`src/rtl/early_debouncer_if.sv`:
```
// Switch-side signal bundle for early_debouncer: raw input and timebase in,
// clean level, edge pulses and lockout status out.
interface early_debouncer_if;
  logic sw;
  logic tick;
  logic db;
  logic db_rise;
  logic db_fall;
  logic busy;

  modport master (output sw, tick, input db, db_rise, db_fall, busy);
  modport slave  (input sw, tick, output db, db_rise, db_fall, busy);
endinterface

```
`src/rtl/early_debouncer.sv`:
```
// Leading-edge switch debouncer: passes the first edge at once, then ignores the
// input for N_TICKS timebase ticks. Define EARLY_DB_SYNC_EN to add a 2-flop input synchronizer.
module early_debouncer #(
  parameter int N_TICKS = 20
) (
  input  logic           clk,
  input  logic           reset_n,
  early_debouncer_if.slave bus
);

  localparam int CW = $clog2(N_TICKS + 1);

  if (N_TICKS < 1) begin : g_bad_n_ticks
    $error("early_debouncer: N_TICKS must be >= 1");
  end

  typedef enum logic [1:0] {
    ZERO  = 2'd0,
    WAIT1 = 2'd1,
    ONE   = 2'd2,
    WAIT0 = 2'd3
  } state_t;

  state_t        state, state_nx;
  logic [CW-1:0] cnt, cnt_nx;
  logic          rise_q, rise_nx;
  logic          fall_q, fall_nx;
  logic          sw_s;

`ifdef EARLY_DB_SYNC_EN
  logic [1:0] sync_q;

  always_ff @(posedge clk or negedge reset_n) begin
    if (!reset_n) sync_q <= '0;
    else          sync_q <= {sync_q[0], bus.sw};
  end

  assign sw_s = sync_q[1];
`else
  assign sw_s = bus.sw;
`endif

  always_ff @(posedge clk or negedge reset_n) begin
    if (!reset_n) begin
      state  <= ZERO;
      cnt    <= '0;
      rise_q <= 1'b0;
      fall_q <= 1'b0;
    end else begin
      state  <= state_nx;
      cnt    <= cnt_nx;
      rise_q <= rise_nx;
      fall_q <= fall_nx;
    end
  end

  // The counter is cleared on entry to a WAIT state, so a tick coinciding with
  // entry is never counted; exit happens on the N_TICKS-th counted tick.
  always_comb begin
    state_nx = state;
    cnt_nx   = cnt;
    rise_nx  = 1'b0;
    fall_nx  = 1'b0;
    unique case (state)
      ZERO: begin
        if (sw_s) begin
          state_nx = WAIT1;
          cnt_nx   = '0;
          rise_nx  = 1'b1;
        end
      end
      WAIT1: begin
        if (bus.tick) begin
          if (cnt == CW'(N_TICKS - 1)) state_nx = ONE;
          else                         cnt_nx   = cnt + CW'(1);
        end
      end
      ONE: begin
        if (!sw_s) begin
          state_nx = WAIT0;
          cnt_nx   = '0;
          fall_nx  = 1'b1;
        end
      end
      WAIT0: begin
        if (bus.tick) begin
          if (cnt == CW'(N_TICKS - 1)) state_nx = ZERO;
          else                         cnt_nx   = cnt + CW'(1);
        end
      end
      default: state_nx = ZERO;
    endcase
  end

  assign bus.db      = (state == WAIT1) || (state == ONE);
  assign bus.busy    = (state == WAIT1) || (state == WAIT0);
  assign bus.db_rise = rise_q;
  assign bus.db_fall = fall_q;

endmodule
```
`src/flat_wrapper.sv`:
```
// flat-port wrapper written by rule: the top's interface ports become plain ports
module early_debouncer_flat 
#(
  parameter int N_TICKS = 20
)
  (clk, reset_n, bus_sw, bus_tick, bus_db, bus_db_rise, bus_db_fall, bus_busy);
  early_debouncer_if bus_i ();
  input  logic clk;
  input  logic reset_n;
  input wire logic [$bits(bus_i.sw)-1:0] bus_sw;
  input wire logic [$bits(bus_i.tick)-1:0] bus_tick;
  output wire logic [$bits(bus_i.db)-1:0] bus_db;
  output wire logic [$bits(bus_i.db_rise)-1:0] bus_db_rise;
  output wire logic [$bits(bus_i.db_fall)-1:0] bus_db_fall;
  output wire logic [$bits(bus_i.busy)-1:0] bus_busy;
  assign bus_i.sw = bus_sw;
  assign bus_i.tick = bus_tick;
  assign bus_db = bus_i.db;
  assign bus_db_rise = bus_i.db_rise;
  assign bus_db_fall = bus_i.db_fall;
  assign bus_busy = bus_i.busy;
  early_debouncer #(.N_TICKS(N_TICKS)) u_core (.clk(clk), .reset_n(reset_n), .bus(bus_i));
endmodule
```
`config.mk`:
```
export PLATFORM = asap7
export DESIGN_NAME = early_debouncer_flat
export DESIGN_NICKNAME = d
export VERILOG_FILES = /design/src/rtl/early_debouncer_if.sv /design/src/rtl/early_debouncer.sv /design/src/flat_wrapper.sv
export SDC_FILE = /design/constraint.sdc
export NUM_CORES = 1
export LEC_CHECK = 0
export ABC_AREA = 1
export BUFFER_PORTS_ARGS = -buffer_cell BUFx4_ASAP7_75t_R
export CORE_ASPECT_RATIO = 1.4
export CORE_UTILIZATION = 40
export CORNER = TC
export CTS_CLUSTER_DIAMETER = 30
export DETAILED_ROUTE_END_ITERATION = 12
export RECOVER_POWER = 50
export SYNTH_ARGS = -nofsm -noshare
export SYNTH_HDL_FRONTEND = slang
export SYNTH_SLANG_ARGS = --single-unit
export TNS_END_PERCENT = 100
```
`constraint.sdc`:
```
# times in ps, capacitances in fF
create_clock -name clk -period 310 [get_ports clk]
set_clock_uncertainty 15 [all_clocks]
set_input_delay 31 -clock clk [delete_from_list [all_inputs] [get_ports clk]]
set_output_delay 31 -clock clk [all_outputs]
set_load 0.5 [all_outputs]
```
# ---- Yosys cells after proc, flatten, opt, wreduce, memory -nomap -nowiden
# Index checks and enable logic that the tools add are counted.
dict set report totals {
  ff_bits 9
  latchBits 0
  ram_bits 0
  rom_bits 0
  in_bits 4
  out_inout_bits 4
  wordCells 39
  mem_count 0
}
dict set report op_classes {
  add_sub_neg 1
  n_mul 0
  div_mod_pow 0
  order_cmp 0
  eq_ne 12
  shift 0
  muxes 16
  n_bitwise 0
  reduce_logical 6
}
# operator count
set ops {}
lappend ops {{$mux W5} 4}
lappend ops {{$pmux W5 S3} 1}
lappend ops {{$mux W2} 6}
lappend ops {{$ne A2 B2 Y1 const B} 5}
lappend ops {{$pmux W2 S4} 1}
lappend ops {{$ne A2 B1 Y1 const B} 3}
lappend ops {{$reduce_and A6 Y1} 1}
lappend ops {{$add A5 B1 Y5 const B} 1}
lappend ops {{$eq A5 B5 Y1 const B} 1}
lappend ops {{$eq A2 B2 Y1 const B} 2}
lappend ops {{$mux W1} 4}
lappend ops {{$reduce_and A4 Y1} 1}
lappend ops {{$eq A2 B1 Y1 const B} 1}
lappend ops {{$logic_not A2 Y1} 1}
lappend ops {{$logic_or A1 B1 Y1} 2}
lappend ops {{$reduce_or A2 Y1} 1}

# ---- Logic depth before layout (Yosys ltp)
# Gate-level depths: netlist of the first run.
dict set report depth {
  depth_word 4
  mapped_depth 8
  ltp_nobuf 7
}

# ---- Worst setup path after synthesis of the first run
# No wires, ideal clock.
dict set report synth_timing {
  kind {flip-flop to flip-flop}
  from {register u_core.state[0]}
  to {register u_core.cnt[4]}
  setup_time_ps 21.8
  arrival_time_ps 200.8
  t_required_ps 273.2
  slack_ps 72.4
  path_stages_with_launch 8
  n_path_buf 1
  synth_period_minus_slack_ps 237.6
  cell_sequence {DFFASRHQNx1 BUFx12f AOI21x1 INVx2 AOI21x1 AOI21x1 NAND2x1 NAND2x2}
}
dict set report synth_via {
  elab_chain_cells 4
  elab_cells_between_ends 11
  cone_classes {eq/ne: 7; mux: 1; reduce/logical: 3}
}
# element line_no
set synth_rtl {}
lappend synth_rtl {{start, declared} early_debouncer.sv:24} ;# state_t state, state_nx;
lappend synth_rtl {{start signal, assigned} early_debouncer.sv:50} ;# state <= state_nx;
lappend synth_rtl {{$eq A2 B2 Y1 or $eq A2 B1 Y1 (tied branches)} early_debouncer.sv:64} ;# unique case (state)
lappend synth_rtl {{$reduce_or A2 Y1 (no line)} --}
lappend synth_rtl {{$ne A2 B2 Y1 (no line) or $ne A2 B1 Y1 (tied branches)} --}
lappend synth_rtl {{$reduce_and A4 Y1 (no line)} --}
lappend synth_rtl {{end signal, assigned} early_debouncer.sv:51} ;# cnt <= cnt_nx;
lappend synth_rtl {{end, declared} early_debouncer.sv:25} ;# logic [CW-1:0] cnt, cnt_nx;
# Several ways; a longest one is shown, not always the timed one.
# A chain may end at the register's enable or synchronous reset.

# ---- Worst setup path in the final report of the first run
# Ends and elaborated chain as after synthesis.

==> flow_summary_export.csv, run 1 <==
group,metric,value,unit
drt,vias_per_cell,4.582,
die,die_w,6.167,um
power,power.share.clock,0.174,
sta,fmax,3709,MHz
yosys,yosysTopAreaCell,"DFFASRHQNx1",
yosys,synth-compound-area-share,0.1829,
power,ir_worst_vdd,3053,uV
global_route,overflow,0,
finish,n_fill_cell,144,
clock_network,clock_latency,39,ps
die,io_pins,8,
yosys,synth_cell_types,19,
yosys,yosysWarnings,1,
setup_path,critPathCaptureType,"flip-flop",
yosys,synthCells,72,
global_route,grt_pass1_vias,614,
sta,slew-limit-headroom,0.7246,
worst_hold_path,min_path_type,"input pin to flip-flop",
setup_path,crit_type,"flip-flop to flip-flop",
yosys,synth.top_cells.by_area,"DFFASRHQNx1, NAND2x1, AOI21x1, OAI21x1, INVx1",
finish,design_area,12.07,sq um
power,p_comb_frac,0.449,
yosys,synth_xor_area_frac,0.04948,
finish,final_nets,97,
yosys,syn_area,9.725,sq um
placement,place_congestion,0.4846,
placement,portBuffers,7,
finish,multi_input_area,5.074,sq um
sta,hold_slack,3.104,ps
clock_network,cts_buffers,3,
clock_network,cts_setup_buffers,0,
finish,antenna_cells,0,
die,die_area,48.31,sq um
yosys,synth_simple_gate_area_share,0.2894,
sta,hold_violations,0,
sta,setup_viol_count_final,0,
drt,ant_nets,0,
die,core-area,23.27,sq um
finish,regArea,3.412,sq um
global_route,grt_pass1_wl,255,um
power,p_leak,8.153,nW
power,pwr-share-seq,0.377,
setup_path,crit_arrival,276,ps
sta,fin_setup_tns,0,ps
setup_path,crit_fanout,7,
power,power_density,12030,nW/um^2
setup_path,crit_required,316,ps
clock_network,cts_tree,"done",
drt,wl_m3,71,um
drt,drtPass1Iterations,2,
clock_network,clock_sinks,9,
yosys,synth-seq-cells,9,
finish,drive_gt1_frac,0.2609,
drt,drcViolationCount,0,
worst_hold_path,whs_path_depth,2,
placement,placed_area,11.63,sq um
die,fp-row-count,21,
drt,m4WireLength,6,um
placement,place_hpwl,115.1,um
drt,dr_total_vias,614,
setup_path,cp-start-kind,"flip-flop",
sta,worst_slew_pin_slew,88.13,ps
die,initial_core_util,0.4179,
global_route,grt_max_degree,10,
run_status,outcome,"finished clean",
clock_network,cts_root_buffer,"BUFx2",
power,p_sw,0.06355,mW
setup_path,r2r_setup_slack,40,ps
worst_hold_path,hold_end,"u_core.bus.db_rise",
yosys,synth-seq-area-share,0.3508,
drt,drtIter0Drc,1,
drt,wire_per_inst,1.082,um
drt,wl_m2,57,um
drt,wirelength,145,um
finish,post-route-util,0.5188,
sta,layout_min_cycle_time,269.6,ps
power,cell_internal_pwr,0.08170,mW
power,switching_share,0.4375,
global_route,grt_usage,0.04581,
flow_run,max_cap_viol_count,0,
finish,area_growth,24.14,%
yosys,synth_comb_area_leader,"simple AND/OR/NAND/NOR gates",
clock_network,clockBufferDepth,2,
worst_hold_path,min-delay-start,"bus_sw",
clock_network,cts-htree-levels,1,
setup_path,timing.rr.end,"u_core.cnt[4]",
setup_path,worstReg2RegStart,"u_core.state[0]",
setup_path,r2r_cells,6,
yosys,avgSynthCellArea,0.1351,sq um
yosys,yosysTopAreaCellShare,0.3508,
power,power.total,0.1453,mW
sta,slew_violations,0,
clock_network,worst_setup_hold_path_clk_slew,18,ps
yosys,synth_adder_area_share,0,
sta,rsz0062_at_grt,"false",
sta,min_period_over_period,0.8698,
die,die_height,7.834,um
clock_network,cts_resized,0,
## placed cells by master, fill, tap and decap left out, types with 3 or more instances in the layout
master       synthesis  final
NOR2x1               3      3
AND3x1               3      3
BUFx2                0      6
INVx1               11     11
BUFx4                0      7
TIEHIx1              1      9
AOI21x1              7      7
DFFASRHQNx1          9      9
AO21x1               3      3
NAND2x1             14     14
OAI21x1              6      6
## power groups by stage
stage / combinational, mW / sequential [mW] / clock, mW
6_report: 0.0652 / 0.0548 / 0.0253
5_1_grt: 0.0690 / 0.0556 / 0.0272
4_1_cts: 0.0654 / 0.0549 / 0.0260
3_5_place_dp: 0.0645 / 0.0556 / 0
3_3_place_gp: 0.0648 / 0.0556 / 0
2_1_floorplan: 0.0676 / 0.0496 / 0
## per-stage QoR
stage,cells,setup WS [ps]
after floorplan,80,72.40
after global placement,128,46.64
after detailed placement,128,41.37
after CTS,134,41.62
after global routing,134,32.08
final,134,40.37
## per-layer routing
metal,GRT usage,up-vias,share of wire
M7,0,-,0
M3,0.08372,17,0.49
M1,-,251,-
M6,0,0,0
M5,0.03555,0,0.069
M4,0.01567,9,0.041
M2,0.09275,337,0.39
## cells in the mapped netlist
cell type    instances
INVx5                1
XOR2x2               1
AOI21x1              7
BUFx6f               2
NAND2x2              2
DFFASRHQNx1          9
TIEHIx1              1
XNOR2x2              2
NAND3x1              2
NOR2x2               2
NOR2x1               3
AND3x1               3
NOR3x1               1
BUFx12f              1
INVx1               11
INVx2                1
NAND2x1             14
OAI21x1              6
AO21x1               3
## cell type report
cell class                 instances  share of cell area
multi-input combinational         46              0.4203
sequential                         9              0.2826
tap                               42              0.1014
timing repair buffer              11             0.08575
inverter                          13             0.05314
tie                                9             0.03261
clock buffer                       4             0.02415
## cell families after synthesis
logic type      count (synthesis)
flops                           9
buf+inv                        16
xor+xnor                        3
simple gates                   27
compound gates                 16
other cells                     1
## worst max path at each step
| stage | from | to | slack [ps] |
|---|---|---|---|
| final | u_core.state[0] | u_core.cnt[4] | 40 |
| after global routing | u_core.state[0] | u_core.cnt[4] | 32 |
| after CTS | u_core.state[0] | u_core.cnt[4] | 42 |
| after detailed placement | u_core.state[0] | u_core.cnt[4] | 41 |
| after global placement | u_core.state[0] | u_core.cnt[4] | 47 |
| after floorplan | u_core.state[0] | u_core.cnt[4] | 72 |
## sequential cells by signal, indices dropped and copies added, names as in the netlist
register	cells
u_core.bus.db_rise	1
u_core.bus.db_fall	1
u_core.cnt	5
u_core.state	2
## critical path: stages, from the launching register on
cell and delay (ps):
DFFASRHQNx1 95, AOI21x1 37, INVx2 17, AOI21x1 19, AOI21x1 33, NAND2x1 20, NAND2x2 15
## timing repair
item / in CTS / in global routing
setup endpoints to repair: 0 / 0
hold buffers: 2 / 0
hold endpoints to repair: 9 / 0
No activity file was read; power rests on OpenSTA's default activity.
==> run 2, diff against run 1 <==
--- a/config.mk
+++ b/config.mk
@@ -7,7 +7,6 @@
 export LEC_CHECK = 0
 export ABC_AREA = 1
 export BUFFER_PORTS_ARGS = -buffer_cell BUFx4_ASAP7_75t_R
-export CORE_ASPECT_RATIO = 1.4
 export CORE_UTILIZATION = 40
 export CORNER = TC
 export CTS_CLUSTER_DIAMETER = 30
==> run 2 against run 1 <==
  * Flip-flop and latch count unchanged
  * Critical path depth shrank 2
  * Register-to-register slack improved by 8 ps
==> flow_summary_export.csv, run 2 (synthesis results as in run 1) <==
group,metric,value,unit
sta,hold_slack,4.136,ps
finish,area_growth,21.74,%
drt,wl_m2,57,um
run_status,outcome,"finished clean",
clock_network,clockBufferDepth,2,
global_route,grt_pass1_wl,253,um
placement,place_hpwl,116.7,um
global_route,m3_usage,0.07941,
finish,multi_input_area,5.074,sq um
finish,antenna_cells,0,
finish,n_fill_cell,139,
setup_path,crit_arrival,233,ps
die,die_area,48.02,sq um
finish,largest_register_ffs,5,
clock_network,clock_latency,39,ps
setup_path,critPathCaptureType,"output port",
global_route,grt_max_degree,10,
global_route,top_usage_layer,"M2",
sta,slew-limit-headroom,0.7729,
drt,ant_nets,0,
drt,wirelength,144,um
sta,setup_viol_count_final,0,
sta,hold_violations,0,
clock_network,cts_resized,0,
drt,vias_per_cell,5.143,
die,initial_core_util,0.4360,
sta,rsz0062_at_grt,"false",
die,fp-row-count,17,
sta,fin_setup_tns,0,ps
setup_path,crit_fanout,7,
drt,dr_total_vias,648,
sta,min_period_over_period,0.9010,
global_route,use_m2,0.09007,
setup_path,crit_required,264,ps
finish,drive_gt1_frac,0.2609,
die,core-area,22.31,sq um
die,die_height,6.930,um
setup_path,cp-start-kind,"flip-flop",
sta,layout_min_cycle_time,279.3,ps
power,ir_worst_vdd,2917,uV
clock_network,worst_setup_hold_path_clk_slew,18,ps
setup_path,crit_type,"flip-flop to output port",
finish,post-route-util,0.5307,
die,io_pins,8,
sta,layout_setup_ws,30.70,ps
finish,largest_register,"u_core.cnt",
sta,slew_violations,0,
power,power_density,12230,nW/um^2
clock_network,clock_sinks,9,
drt,m4WireLength,5,um
clock_network,cts-htree-levels,1,
flow_run,max_cap_viol_count,0,
finish,regArea,3.412,sq um
power,p_leak,8.153,nW
finish,reg_top3,"u_core.cnt (5), u_core.state (2)",
sta,fmax,3580,MHz
finish,mostFrequentLayoutCells,"NAND2x1, INVx1, DFFASRHQNx1, TIEHIx1",
worst_hold_path,min_path_type,"input pin to flip-flop",
placement,place_congestion,0.4755,
finish,final_common_cell,"NAND2x1",
drt,wire_per_inst,1.143,um
finish,final_nets,97,
clock_network,cts_root_buffer,"BUFx2",
clock_network,cts_buffers,3,
die,die_w,6.930,um
global_route,grt_pass1_vias,578,
setup_path,r2r_cells,7,
clock_network,cts_tree,"done",
drt,drcViolationCount,0,
placement,placedCellCount,120,
finish,final_cells,126,
placement,place_ws,46.81,ps
global_route,overflow,0,
sta,worst_slew_pin_slew,72.67,ps
drt,drtIter0Drc,15,
placement,portBuffers,7,
drt,drtPass1Iterations,3,
global_route,grt_usage,0.04219,
global_route,m4_usage,0.01458,
worst_hold_path,whs_path_depth,2,
drt,wl_m3,75,um
run 2: cell counts in the layout (fill, tap and decap cells not counted):
No cell type changed its count.
run 2: critical path: stages (launching register included):
cell	delay, ps
DFFASRHQNx1	82
BUFx3	38
XNOR2x2	42
INVx1	9
BUFx4	22
run 2: per-stage QoR:
| step | cell area [sq um] | total power [mW] |
|---|---|---|
| global route | 11.84 | 0.1515 |
| CTS | 11.84 | 0.1457 |
| floorplan | 10.07 | 0.1172 |
| finish | 11.84 | 0.1448 |
| detailed placement | 11.40 | 0.1198 |
| global placement | 11.40 | 0.1206 |
run 2: where the power goes:
group,total (mW),switching (mW),leakage [nW],internal (mW)
clock network,0.0254,0.0123,0.273,0.0130
registers,0.0546,0.0155,1.42,0.0390
logic,0.0649,0.0353,6.46,0.0296
run 2: path summary, 6_finish.rpt:
check                      slack [ps]            start            endpoint
max                                31  u_core.state[0]              bus_db
min                                 4           bus_sw  u_core.bus.db_rise
max reg2reg                        48    u_core.cnt[1]       u_core.cnt[4]
min reg2reg                        71  u_core.state[0]  u_core.bus.db_rise
max in group asynchronous         255          reset_n  u_core.bus.db_fall
min in group asynchronous           9          reset_n       u_core.cnt[3]
run 2: cell type report:
cell class,instances,share of cell area
multi-input combinational,46,0.4286
tie,9,0.03325
tap,34,0.08374
inverter,13,0.05419
clock buffer,4,0.02463
timing repair buffer,11,0.08744
sequential,9,0.2882
run 2: what timing repair did:
action | CTS | global route
setup buffers | 0 | 0
endpoints found under the hold margin | 9 | 0
hold buffers | 2 | 0
run 2: layer usage:
layer  up-vias  part of all wire
M1         251                 -
M2         366              0.40
M3          20              0.52
M4          11             0.035
M5           0             0.035
M6           0                 0
M7           -                 0
